$ cat src/rtl/first_test_pkg.sv
// first_test_pkg: shared widths and types for the first bring-up block
package first_test_pkg;
    localparam int COUNT_W_DEFAULT = 8;
    typedef logic [COUNT_W_DEFAULT-1:0] count_t;
endpackage

$ cat src/rtl/event_counter.sv
// event_counter: wrapping event counter with asynchronous clear
module event_counter
    import first_test_pkg::*;
#(
    parameter int COUNT_W = COUNT_W_DEFAULT
) (
    input  logic               clk,
    input  logic               rst,
    input  logic               inc,
    output logic [COUNT_W-1:0] count
);
    always_ff @(posedge clk or posedge rst)
        if (rst) count <= '0;
        else if (inc) count <= count + 1'b1;
endmodule

$ cat src/rtl/first_test_core.sv
// first_test_core: registered AND of two inputs plus a count of matching cycles
module first_test_core
    import first_test_pkg::*;
#(
    parameter int COUNT_W = COUNT_W_DEFAULT
) (
    input  logic               clk,
    input  logic               rst,
    input  logic               a_in,
    input  logic               b_in,
    output logic               c_out,
    output logic [COUNT_W-1:0] counter
);
    logic match;
    assign match = a_in & b_in;
    always_ff @(posedge clk or posedge rst)
        if (rst) c_out <= 1'b0;
        else c_out <= match;
    event_counter #(.COUNT_W(COUNT_W)) u_cnt (
        .clk(clk),
        .rst(rst),
        .inc(match),
        .count(counter)
    );
endmodule

$ cat config.mk
export PLATFORM = asap7
export DESIGN_NAME = first_test_core
export DESIGN_NICKNAME = d
export VERILOG_FILES = /design/src/rtl/first_test_pkg.sv /design/src/rtl/event_counter.sv /design/src/rtl/first_test_core.sv
export SDC_FILE = /design/constraint.sdc
export NUM_CORES = 1
export LEC_CHECK = 0
export BUFFER_PORTS_ARGS = -buffer_cell BUFx3_ASAP7_75t_R
export CAP_MARGIN = 25
export CELL_PAD_IN_SITES_DETAIL_PLACEMENT = 1
export CELL_PAD_IN_SITES_GLOBAL_PLACEMENT = 1
export CORE_MARGIN = 1.5
export CORE_UTILIZATION = 35
export CORNER = TC
export CTS_CLUSTER_SIZE = 12
export DETAILED_ROUTE_END_ITERATION = 8
export PLACE_DENSITY_LB_ADDON = 0.1
export SLEW_MARGIN = 20
export SYNTH_ARGS = -nofsm -noshare
export SYNTH_HDL_FRONTEND = slang
export SYNTH_SLANG_ARGS = --single-unit
$ cat constraint.sdc
# times in ps, capacitances in fF
create_clock -name clk -period 390 [get_ports clk]
set_input_delay 97.5 -clock clk [delete_from_list [all_inputs] [get_ports clk]]
set_output_delay 97.5 -clock clk [all_outputs]
set_load 2 [all_outputs]
==> metrics.log, run 1 <==
INFO  metric dp.final_hpwl = 89.30 µm
INFO  metric max_cap_viols = 0
INFO  metric io_pins = 13
INFO  metric largest_net_degree_at_the_start_of_global_routing = 10
INFO  metric final_critical_path_setup_slack = 130.1 ps
INFO  metric post_route_drc = 0
INFO  metric avgSynthCellArea = 0.1604 µm²
INFO  metric core.rowCount = 15
INFO  metric total_leakage_power = 5.484 nW
INFO  metric type_of_element_launching_the_critical_path = register
INFO  metric final_period_minus_worst_setup_slack = 259.9 ps
INFO  metric synth.lib_cells_used.distinct = 13
INFO  metric reg2reg_setup_slack = 166 ps
INFO  metric route.m4.wl = 11 µm
INFO  metric cts_setup_buffers = 0
INFO  metric worst_path_max_delay_cell = DFFASRHQNx1_ASAP7_75t_R
INFO  metric r2r_cells = 4
INFO  metric cts.hold.buffers_added = 0
INFO  metric total_gr_overflow = 0
INFO  metric clock_tree.root_cell = BUFx2_ASAP7_75t_R
INFO  metric holdCritPathClass = reg2reg
INFO  metric min_delay_worst_endpoint = u_cnt.count[7]$_DFFE_PP0P_
INFO  metric clock_path_buffers = 2
INFO  metric cp_max_fo = 4
INFO  metric rsz_0062_raised_after_global_routing = false
INFO  metric criticalPathCategory = reg2out
INFO  metric seq_power_share = 0.384
INFO  metric firstDrtPassIters = 2
INFO  metric switching_pwr = 43.74 µW
INFO  metric worst_clock_skew = 3.337 ps
INFO  metric worst_skew_pair.late_latency = 39 ps
INFO  metric cts.sink_count = 9
INFO  metric synth.area.top_cells = DFFASRHQNx1_ASAP7_75t_R, XNOR2x2_ASAP7_75t_R, XNOR2x1_ASAP7_75t_R
INFO  metric die_area = 51.44 µm²
INFO  metric die_x = 7.172 µm
INFO  metric placeableCoreArea = 16.84 µm²
INFO  metric rr_startpoint = u_cnt.count[1]$_DFFE_PP0P_
INFO  metric routabilityCongestion = 0.4666
INFO  metric start_util = 0.3619
INFO  metric fin_cells = 92
INFO  metric clock_power_share = 0.215
INFO  metric synthDominantCellAreaShare = 0.5598
INFO  metric antennaDiodeCount = 0
INFO  metric die_height = 7.172 µm
INFO  metric relSlewSlack = 0.7641
INFO  metric ctsHtreeMaxLevel = 1
INFO  metric worst-slew-pin-transition = 75.49 ps
INFO  metric drt-initial-drc-count = 3
INFO  metric area_leader_netlist = DFFASRHQNx1_ASAP7_75t_R
INFO  metric cpLargestDelayFamily = flip-flops
INFO  metric place.detailed.instances = 88
INFO  metric tritoncts = done
INFO  metric timing.hold.worst.start = u_cnt.count[7]$_DFFE_PP0P_
INFO  metric setup_viol_count_final = 0
INFO  metric wirelength = 102 µm
INFO  metric layout.core_utilization = 0.5221
INFO  metric pwr_density_cell = 15140 nW/µm²
INFO  metric arrival = 162 ps
INFO  metric critPathBufInv = 2
INFO  metric detailroute.wirelength.m3 = 47 µm
INFO  metric power_report.internal_total = 89.38 µW
INFO  metric route.vias.total = 378
INFO  metric final.setup.tns = 0 ps
INFO  metric postSynthRegisterBits = 9
INFO  metric layout.nets = 67
INFO  metric placement.io_buffers = 12
INFO  metric endpoint_kind = output port
INFO  metric synth_seq_area_share = 0.5598
INFO  metric vias_in_the_first_global_route = 376
INFO  metric worst_hold_path.num_cells = 1
INFO  metric synth-warning-count = 1
INFO  metric global_route.usage.total = 0.02772
INFO  metric clk_pin_slew_worst_paths = 21 ps
INFO  metric syn-instance-count = 38
INFO  metric drt-wirelength-per-cell = 1.109 µm
INFO  metric peakVddDrop = 0.002874 V
INFO  metric finalHoldViolations = 0
INFO  metric detail-route-antenna-nets = 0
INFO  metric routed_via_density = 4.109
INFO  metric grt_first_pass_wirelength = 171 µm
INFO  metric pre_cts_slack = 141.2 ps
INFO  metric layout-drive-gt1-share = 0.3871
INFO  metric comb_power_share = 0.401
INFO  metric cpPeakStageDelay = 72 ps
INFO  metric post_synth_instance_area = 6.094 µm²
INFO  metric final_max_slew_viol_count = 0
INFO  metric cp.required = 293 ps
INFO  metric route.layer.m2.wl = 37 µm
INFO  metric area_growth = 44.27%
INFO  metric outcome = completed
INFO  metric post_cts_resize_count = 0
INFO  metric switching_share = 0.3286
INFO  metric cp_cell_sequence = INVx1, BUFx3
INFO  metric max_freq = 3847 MHz
INFO  metric cts-buffers-inserted = 3
INFO  metric timing.final.crit_share = 0.6664
INFO  metric crit-reg2reg-capture = u_cnt.count[7]$_DFFE_PP0P_
## state kept, by name, indices dropped and copies added, names as in the netlist
signal,count
u_cnt.count,8
c_out,1
## kinds of logic after synthesis
| family | synth area share |
|---|---|
| buffers and inverters | 0.07895 |
| DFF | 0.5598 |
| and+or+nand+nor | 0.1483 |
| xor gates and xnor gates | 0.1914 |
| AOI/OAI and AO/OA | 0.01435 |
| other | 0.007177 |
## worst max path at each step
stage	slack [ps]	endpoint	cells after the start	startpoint
6_report	130	counter[0]	2	u_cnt.count[0]$_DFFE_PP0P_
5_1_grt	120	counter[0]	2	u_cnt.count[0]$_DFFE_PP0P_
4_1_cts	129	counter[0]	2	u_cnt.count[0]$_DFFE_PP0P_
3_5_place_dp	141	u_cnt.count[7]$_DFFE_PP0P_	5	b_in
3_3_place_gp	142	u_cnt.count[7]$_DFFE_PP0P_	5	a_in
2_1_floorplan	162	u_cnt.count[5]$_DFFE_PP0P_	4	a_in
## cell usage in the layout, fill, tap and decap left out, types with 3 or more instances in the layout
cell type,synthesis,layout
BUFx3_ASAP7_75t_R,0,12
INVx1_ASAP7_75t_R,11,11
DFFASRHQNx1_ASAP7_75t_R,9,9
TIEHIx1_ASAP7_75t_R,1,9
XNOR2x2_ASAP7_75t_R,4,4
OR3x1_ASAP7_75t_R,3,3
XNOR2x1_ASAP7_75t_R,3,3
BUFx2_ASAP7_75t_R,0,3
## per-stage QoR
| step | total power, mW | instance area, µm² | hold WS, ps |
|---|---|---|---|
| final | 0.1331 | 8.792 | 58.27 |
| after CTS | 0.1348 | 8.792 | 58.53 |
| after detailed placement | 0.1064 | 8.369 | 59.08 |
| after global routing | 0.1387 | 8.792 | 60.84 |
| after global placement | 0.1055 | 8.369 | 58.59 |
| after floorplan | 0.08497 | 6.444 | 57.06 |
## cell usage after synthesis, drive strengths merged
library cell and number:
AO21 1, OR2 1, OR5 1, INV 11
DFFASRHQN 9, OR3 3, NOR2 1, TIEHI 1
NAND2 1, OR4 1, XNOR2 7, AND2 1
## routing by layer
metal  GRT usage  part of all wire
M5       0.01849             0.059
M7             0                 0
M4       0.01982              0.11
M6             0                 0
M3       0.04884              0.46
M2       0.05109              0.36
## final cells by class
class                           count  area, µm²
Tie cell                            9     0.3937
Fill cell                         122      8.048
Timing Repair Buffer               12      1.050
Sequential cell                     9      3.412
Multi-Input combinational cell     17      2.158
Tap cell                           30     0.8748
Inverter                           11     0.4811
Clock buffer                        4     0.4228
## worst reg2reg max path: stages, from the launching register on
cell	delay, ps
DFFASRHQNx1_ASAP7_75t_R	73
OR3x1_ASAP7_75t_R	35
OR5x1_ASAP7_75t_R	54
NOR2x1_ASAP7_75t_R	18
XNOR2x1_ASAP7_75t_R	23
## power groups by stage
stage | Sequential, mW | Combinational [mW] | Clock (mW)
3_3_place_gp | 0.0517 | 0.0538 | 0
2_1_floorplan | 0.0501 | 0.0348 | 0
3_5_place_dp | 0.0520 | 0.0544 | 0
5_1_grt | 0.0525 | 0.0563 | 0.0299
6_report | 0.0512 | 0.0533 | 0.0286
4_1_cts | 0.0513 | 0.0545 | 0.0289
Power figures use the tool's default switching activity.
==> inputs of run 2 (changes only) <==
- ABC_AREA: unset -> 1
- clock period: 390 -> 260 ps (I/O delays scaled with it)
==> metrics.log, run 2 <==
INFO  metric postSynthRegisterBits = 9 (unchanged)
INFO  metric antennaDiodeCount = 0 (unchanged)
INFO  metric largest_net_degree_at_the_start_of_global_routing = 10 (unchanged)
INFO  metric vias_in_the_first_global_route = 458 (was 376)
INFO  metric async_reset_ff_frac = 1.000 (unchanged)
INFO  metric post_cts_resize_count = 0 (unchanged)
INFO  metric synth_seq_area_share = 0.4652 (was 0.5598)
INFO  metric cts.sink_count = 9 (unchanged)
INFO  metric global_route.usage.total = 0.02754 (was 0.02772)
INFO  metric cts_setup_buffers = 0 (unchanged)
INFO  metric final_design_area_no_fill = 9.958 µm² (was 8.792 µm²)
INFO  metric detailroute.wirelength.m3 = 51 µm (was 47 µm)
INFO  metric worst_path_max_delay_cell = DFFASRHQNx1_ASAP7_75t_R (unchanged)
INFO  metric syn-instance-count = 48 (was 38)
INFO  metric power_report.internal_total = 132.6 µW (was 89.38 µW)
INFO  metric ys_dominant_reg_cell = DFFASRHQNx1_ASAP7_75t_R (unchanged)
INFO  metric regArea = 3.412 µm² (unchanged)
INFO  metric relSlewSlack = 0.7665 (was 0.7641)
INFO  metric switching_share = 0.4239 (was 0.3286)
INFO  metric placement.io_buffers = 12 (unchanged)
INFO  metric die_x = 7.577 µm (was 7.172 µm)
INFO  metric final.setup.tns = 0 ps (unchanged)
INFO  metric total_leakage_power = 6.028 nW (was 5.484 nW)
INFO  metric io_pins = 13 (unchanged)
INFO  metric commonest_non_fill_non_tap_cell_in_the_layout = BUFx3_ASAP7_75t_R (unchanged)
INFO  metric placement.cell_area = 9.667 µm² (was 8.369 µm²)
INFO  metric cts.hold.buffers_added = 0 (unchanged)
INFO  metric dp.final_hpwl = 101.4 µm (was 89.30 µm)
INFO  metric max_freq = 4359 MHz
INFO  metric area_of_the_multi_input_gates = 3.251 µm² (was 2.158 µm²)
INFO  metric worst-slew-pin-transition = 74.71 ps (was 75.49 ps)
INFO  metric arrival = 164 ps (was 162 ps)
INFO  metric cpLargestDelayFamily = flip-flops (unchanged)
INFO  metric core.rowCount = 16 (was 15)
INFO  metric route.layer.m2.wl = 43 µm (was 37 µm)
INFO  metric cts-buffers-inserted = 3 (unchanged)
INFO  metric die_area = 57.41 µm² (was 51.44 µm²)
INFO  metric firstDrtPassIters = 2 (unchanged)
INFO  metric post_synth_instance_area = 7.334 µm² (was 6.094 µm²)
INFO  metric route.vias.total = 422 (was 378)
INFO  metric clk_pin_slew_worst_paths = 19 ps (was 21 ps)
INFO  metric drt-wirelength-per-cell = 1.106 µm (was 1.109 µm)
INFO  metric drt-initial-drc-count = 9 (was 3)
INFO  metric largest_registers = u_cnt.count (8), c_out (1) (unchanged)
INFO  metric clock_tree.root_cell = BUFx2_ASAP7_75t_R (unchanged)
INFO  metric post_route_drc = 0 (unchanged)
INFO  metric routabilityCongestion = 0.4831 (was 0.4666)
INFO  metric cp_max_fo = 3 (was 4)
INFO  metric holdCritPathClass = in2async (was reg2reg)
INFO  metric worst_skew_pair.late_latency = 38 ps (was 39 ps)
INFO  metric critPathBufInv = 2 (unchanged)
INFO  metric cpPeakStageDelay = 76 ps (was 72 ps)
INFO  metric layout-drive-gt1-share = 0.3889 (was 0.3871)
INFO  metric area_growth = 35.78% (was 44.27%)
INFO  metric layout.core_utilization = 0.5082 (was 0.5221)
INFO  metric grt_first_pass_wirelength = 199 µm (was 171 µm)
INFO  metric total_gr_overflow = 0 (unchanged)
INFO  metric clock_path_buffers = 2 (unchanged)
INFO  metric area_leader_netlist = DFFASRHQNx1_ASAP7_75t_R (unchanged)
INFO  metric max_cap_viols = 0 (unchanged)
INFO  metric final.fill_count = 142 (was 122)
INFO  metric avgSynthCellArea = 0.1528 µm² (was 0.1604 µm²)
INFO  metric peakVddDrop = 0.005847 V (was 0.002874 V)
INFO  metric largest_register = u_cnt.count (unchanged)
INFO  metric clock_power_share = 0.130 (was 0.215)
INFO  metric flip_flop_count_of_the_largest_register_all_copies_and_words_added = 8 (unchanged)
INFO  metric timing.final.crit_share = 0.8823
INFO  metric worst_clock_skew = 2.181 ps (was 3.337 ps)
INFO  metric finalHoldWorstSlack = 37.19 ps (was 58.27 ps)
INFO  metric synth.area.top_cells = DFFASRHQNx1_ASAP7_75t_R, NOR3x1_ASAP7_75t_R, AOI21x1_ASAP7_75t_R (was DFFASRHQNx1_ASAP7_75t_R, XNOR2x2_ASAP7_75t_R, XNOR2x1_ASAP7_75t_R)
INFO  metric fin_cells = 104 (was 92)
INFO  metric final_period_minus_worst_setup_slack = 229.4 ps
INFO  metric endpoint_kind = output port (unchanged)
INFO  metric finalHoldViolations = 0 (unchanged)
INFO  metric tritoncts = done (unchanged)
INFO  metric start_util = 0.3743 (was 0.3619)
INFO  metric wirelength = 115 µm (was 102 µm)
INFO  metric die_height = 7.577 µm (was 7.172 µm)
INFO  metric ctsHtreeMaxLevel = 1 (unchanged)
INFO  metric routed_via_density = 4.058 (was 4.109)
INFO  metric synth.lib_cells_used.distinct = 17 (was 13)
INFO  metric place.detailed.instances = 100 (was 88)
INFO  metric detail-route-antenna-nets = 0 (unchanged)
INFO  metric synth-warning-count = 1 (unchanged)
INFO  metric placeableCoreArea = 19.60 µm² (was 16.84 µm²)
INFO  metric type_of_element_launching_the_critical_path = register (unchanged)
INFO  metric criticalPathCategory = reg2out (unchanged)
INFO  metric rsz_0062_raised_after_global_routing = false (unchanged)
INFO  metric cp.required = 195 ps (was 293 ps)
INFO  metric layout_common_cells = BUFx3_ASAP7_75t_R, INVx1_ASAP7_75t_R, DFFASRHQNx1_ASAP7_75t_R, TIEHIx1_ASAP7_75t_R (was BUFx3_ASAP7_75t_R, INVx1_ASAP7_75t_R, DFFASRHQNx1_ASAP7_75t_R, TIEHIx1_ASAP7_75t_R, XNOR2x2_ASAP7_75t_R)
INFO  metric cp_cell_sequence = INVx2, BUFx3 (was INVx1, BUFx3)
INFO  metric final_max_slew_viol_count = 0 (unchanged)
INFO  metric setup_viol_count_final = 0 (unchanged)
INFO  metric synthMostInstantiatedCell = INVx1_ASAP7_75t_R (unchanged)
INFO  metric route.m4.wl = 10 µm (was 11 µm)
INFO  metric synthDominantCellAreaShare = 0.4652 (was 0.5598)
INFO  metric seq_power_share = 0.370 (was 0.384)
INFO  metric pwr_density_cell = 23120 nW/µm² (was 15140 nW/µm²)
INFO  metric comb_power_share = 0.501 (was 0.401)
INFO  metric netlist_top_cells_count = INVx1_ASAP7_75t_R, DFFASRHQNx1_ASAP7_75t_R, AOI21x1_ASAP7_75t_R (was INVx1_ASAP7_75t_R, DFFASRHQNx1_ASAP7_75t_R, XNOR2x2_ASAP7_75t_R)
INFO  metric outcome = completed (unchanged)
INFO  metric layout.nets = 77 (was 67)
INFO  metric switching_pwr = 97.58 µW (was 43.74 µW)
[run 2: cell count changes after synthesis, sizes merged]
cell / previous run / this run
OR4: 1 / 0
AOI21: 0 / 4
NOR2: 1 / 6
XOR2: 0 / 3
XNOR2: 7 / 0
OR3: 3 / 0
NOR3: 0 / 3
AND2: 1 / 2
OR2: 1 / 0
OR5: 1 / 0
NAND2: 1 / 4
NAND3: 0 / 2
INV: 11 / 13
[run 2: logic make-up after synthesis]
kind of cell / count (synthesis) / share of synthesized area
buffers and inverters: 13 / 0.08549
AO/OA/AOI/OAI: 5 / 0.07555
other: 1 / 0.005964
flip-flops: 9 / 0.4652
AND/OR/NAND/NOR: 17 / 0.3002
XOR/XNOR: 3 / 0.06759
[run 2: final cells by class]
type | count | area share
Sequential cell | 9 | 0.3426
Multi-Input combinational cell | 25 | 0.3265
Timing Repair Buffer | 12 | 0.1054
Tap cell | 32 | 0.09370
Inverter | 13 | 0.06296
Tie cell | 9 | 0.03953
Clock buffer | 4 | 0.02928
[run 2: path summary, 6_finish.rpt]
check | cells after the start | startpoint | slack (ps) | to
hold reg to reg | 1 | u_cnt.count[5]$_DFFE_PP0P_ | 62 | u_cnt.count[5]$_DFFE_PP0P_
setup reg to reg | 4 | u_cnt.count[0]$_DFFE_PP0P_ | 73 | u_cnt.count[6]$_DFFE_PP0P_
hold / removal | 2 | rst | 37 | u_cnt.count[5]$_DFFE_PP0P_
min in group clk | 2 | b_in | 46 | c_out$_DFF_PP0_
max in group asynchronous | 2 | rst | 203 | u_cnt.count[3]$_DFFE_PP0P_
setup / recovery | 2 | u_cnt.count[2]$_DFFE_PP0P_ | 31 | counter[2]
[run 2: stage by stage]
step | worst slack (ps) | total power [mW]
2_1_floorplan | 81.72 | 0.1680
3_3_place_gp | 69.19 | 0.2043
3_5_place_dp | 67.51 | 0.2041
4_1_cts | 29.07 | 0.2337
5_1_grt | 25.08 | 0.2404
6_report | 30.60 | 0.2302
[run 2: power groups by stage]
| stage | clock, mW | combinational, mW | sequential, mW |
|---|---|---|---|
| global placement | 0 | 0.118 | 0.0867 |
| detailed placement | 0 | 0.117 | 0.0867 |
| floorplan | 0 | 0.0831 | 0.0848 |
| finish | 0.0298 | 0.115 | 0.0851 |
| global route | 0.0317 | 0.122 | 0.0866 |
| CTS | 0.0304 | 0.118 | 0.0855 |
[run 2: routing by layer]
layer / vias to the layer above / global-route usage / part of all wire
M1: 176 / - / -
M2: 213 / 0.05104 / 0.37
M3: 21 / 0.05081 / 0.44
M4: 12 / 0.01851 / 0.087
M5: 0 / 0.01592 / 0.078
M6: 0 / 0 / 0
M7: - / 0 / 0
==> inputs of run 3 (changes only) <==
- BUFFER_PORTS_ARGS: -buffer_cell BUFx3_ASAP7_75t_R -> -buffer_cell BUFx2_ASAP7_75t_R
- RECOVER_POWER: unset -> 50
==> metrics.log, run 3 (same netlist as run 2, synthesis figures left out) <==
INFO  metric reg2reg_setup_slack = 60 ps (was 73 ps)
INFO  metric cts.sink_count = 9 (unchanged)
INFO  metric criticalPathCategory = reg2out (unchanged)
INFO  metric setup_viol_count_final = 0 (unchanged)
INFO  metric vias_in_the_first_global_route = 466 (was 458)
INFO  metric layout.core_utilization = 0.4903 (was 0.5082)
INFO  metric endpoint_kind = output port (unchanged)
INFO  metric commonest_non_fill_non_tap_cell_in_the_layout = BUFx2_ASAP7_75t_R (was BUFx3_ASAP7_75t_R)
INFO  metric largest_registers = u_cnt.count (8), c_out (1) (unchanged)
INFO  metric total_leakage_power = 5.362 nW (was 6.028 nW)
INFO  metric wirelength = 122 µm (was 115 µm)
INFO  metric crit-reg2reg-capture = u_cnt.count[6]$_DFFE_PP0P_ (unchanged)
INFO  metric clock_path_buffers = 2 (unchanged)
INFO  metric start_util = 0.3743 (unchanged)
INFO  metric post_cts_resize_count = 0 (unchanged)
INFO  metric worst-slew-pin-transition = 78.63 ps (was 74.71 ps)
INFO  metric cp.required = 195 ps (about the same)
INFO  metric drt-wirelength-per-cell = 1.173 µm (was 1.106 µm)
INFO  metric type_of_element_launching_the_critical_path = register (unchanged)
INFO  metric fin_total_pwr = 218.8 µW (was 230.2 µW)
INFO  metric worst_clock_skew = 2.406 ps (was 2.181 ps)
INFO  metric layout-drive-gt1-share = 0.3611 (was 0.3889)
INFO  metric placeableCoreArea = 19.60 µm² (unchanged)
INFO  metric area_growth = 31.01% (was 35.78%)
INFO  metric max_cap_viols = 0 (unchanged)
INFO  metric largest_net_degree_at_the_start_of_global_routing = 10 (unchanged)
INFO  metric cts.hold.buffers_added = 0 (unchanged)
INFO  metric cpPeakStageDelay = 75 ps (was 76 ps)
INFO  metric final.fill_count = 150 (was 142)
INFO  metric largest_register = u_cnt.count (unchanged)
INFO  metric dp.final_hpwl = 102.3 µm (was 101.4 µm)
INFO  metric final_period_minus_worst_setup_slack = 230.4 ps (was 229.4 ps)
INFO  metric pwr_density_cell = 22770 nW/µm² (was 23120 nW/µm²)
INFO  metric holdCritPathClass = in2async (unchanged)
INFO  metric layout.nets = 77 (unchanged)
INFO  metric layout_common_cells = BUFx2_ASAP7_75t_R, INVx1_ASAP7_75t_R, DFFASRHQNx1_ASAP7_75t_R, TIEHIx1_ASAP7_75t_R (was BUFx3_ASAP7_75t_R, INVx1_ASAP7_75t_R, DFFASRHQNx1_ASAP7_75t_R, TIEHIx1_ASAP7_75t_R)
INFO  metric post_route_drc = 0 (unchanged)
INFO  metric detail-route-antenna-nets = 0 (unchanged)
INFO  metric max_freq = 4340 MHz (was 4359 MHz)
INFO  metric ctsHtreeMaxLevel = 1 (unchanged)
INFO  metric arrival = 165 ps (was 164 ps)
INFO  metric placement.io_buffers = 12 (unchanged)
INFO  metric rsz_0062_raised_after_global_routing = false (unchanged)
INFO  metric route.vias.total = 444 (was 422)
INFO  metric r2r_cells = 5 (was 4)
INFO  metric timing.final.crit_share = 0.8861 (was 0.8823)
INFO  metric final_design_area_no_fill = 9.608 µm² (was 9.958 µm²)
INFO  metric tritoncts = done (unchanged)
INFO  metric placement.cell_area = 9.492 µm² (was 9.667 µm²)
INFO  metric clock_tree.root_cell = BUFx2_ASAP7_75t_R (unchanged)
INFO  metric place.detailed.instances = 100 (unchanged)
INFO  metric final.setup.tns = 0 ps (unchanged)
INFO  metric io_pins = 13 (unchanged)
INFO  metric die_area = 57.41 µm² (unchanged)
INFO  metric flip_flop_count_of_the_largest_register_all_copies_and_words_added = 8 (unchanged)
INFO  metric worst_path_max_delay_cell = DFFASRHQNx1_ASAP7_75t_R (unchanged)
INFO  metric routabilityCongestion = 0.4919 (was 0.4831)
INFO  metric cp_max_fo = 3 (unchanged)
INFO  metric global_route.usage.total = 0.03026 (was 0.02754)
INFO  metric outcome = completed (unchanged)
INFO  metric die_x = 7.577 µm (unchanged)
INFO  metric die_height = 7.577 µm (unchanged)
INFO  metric final_max_slew_viol_count = 0 (unchanged)
INFO  metric firstDrtPassIters = 2 (unchanged)
INFO  metric routed_via_density = 4.269 (was 4.058)
INFO  metric grt_first_pass_wirelength = 204 µm (was 199 µm)
INFO  metric antennaDiodeCount = 0 (unchanged)
INFO  metric cts-buffers-inserted = 3 (unchanged)
INFO  metric worst_skew_pair.late_latency = 39 ps (was 38 ps)
INFO  metric cp_cell_sequence = INVx2, BUFx2 (was INVx2, BUFx3)
INFO  metric clk_pin_slew_worst_paths = 18 ps (was 19 ps)
INFO  metric relSlewSlack = 0.7543 (was 0.7665)
INFO  metric cts_setup_buffers = 0 (unchanged)
INFO  metric total_gr_overflow = 0 (unchanged)
INFO  metric core.rowCount = 16 (unchanged)
INFO  metric rr_startpoint = u_cnt.count[0]$_DFFE_PP0P_ (unchanged)
INFO  metric peakVddDrop = 0.004669 V (was 0.005847 V)
INFO  metric fin_cells = 104 (unchanged)
INFO  metric finalHoldViolations = 0 (unchanged)
INFO  metric drt-initial-drc-count = 2 (was 9)
run 3: through the flow:
stage	hold slack (ps)	setup WS (ps)
after floorplan	60.59	81.72
after global placement	63.88	66.39
after detailed placement	63.68	65.13
after CTS	38.96	27.12
after global routing	39.40	22.76
final	39.31	29.60
run 3: routing by layer:
metal,vias up,wire (µm),global-route usage
M1,176,-,-
M2,232,44,0.05167
M3,21,58,0.05784
M4,15,9,0.01352
M5,0,11,0.02677
M6,0,0,0
M7,-,0,0
run 3: final cells by class:
type | count | area [µm²] | area share
tap | 32 | 0.9331 | 0.09712
multi-input combinational | 25 | 3.076 | 0.3202
timing repair buffer | 12 | 0.8748 | 0.09105
clock buffer | 4 | 0.2916 | 0.03035
inverter | 13 | 0.6269 | 0.06525
tie | 9 | 0.3937 | 0.04097
sequential | 9 | 3.412 | 0.3551
run 3: worst max path at each step:
stage / from / endpoint / slack (ps) / cells past startpoint
2_1_floorplan: u_cnt.count[2]$_DFFE_PP0P_ / u_cnt.count[5]$_DFFE_PP0P_ / 82 / 5
3_3_place_gp: a_in / u_cnt.count[4]$_DFFE_PP0P_ / 66 / 5
3_5_place_dp: b_in / u_cnt.count[5]$_DFFE_PP0P_ / 65 / 6
4_1_cts: u_cnt.count[2]$_DFFE_PP0P_ / counter[2] / 27 / 2
5_1_grt: u_cnt.count[2]$_DFFE_PP0P_ / counter[2] / 23 / 2
6_report: u_cnt.count[2]$_DFFE_PP0P_ / counter[2] / 30 / 2
run 3: worst max-delay path, delay by kind of cell, from the launching register on:
kind / cells / cell delay [ps]
DFF: 1 / 75
buffers and inverters: 2 / 50
run 3: power breakdown:
part | total (mW) | leakage, nW | switching, mW | internal [mW]
registers | 0.0835 | 1.58 | 0.0175 | 0.0659
logic | 0.105 | 3.51 | 0.0625 | 0.0429
clock network | 0.0299 | 0.273 | 0.0144 | 0.0155
total | 0.219 | 5.36 | 0.0944 | 0.124
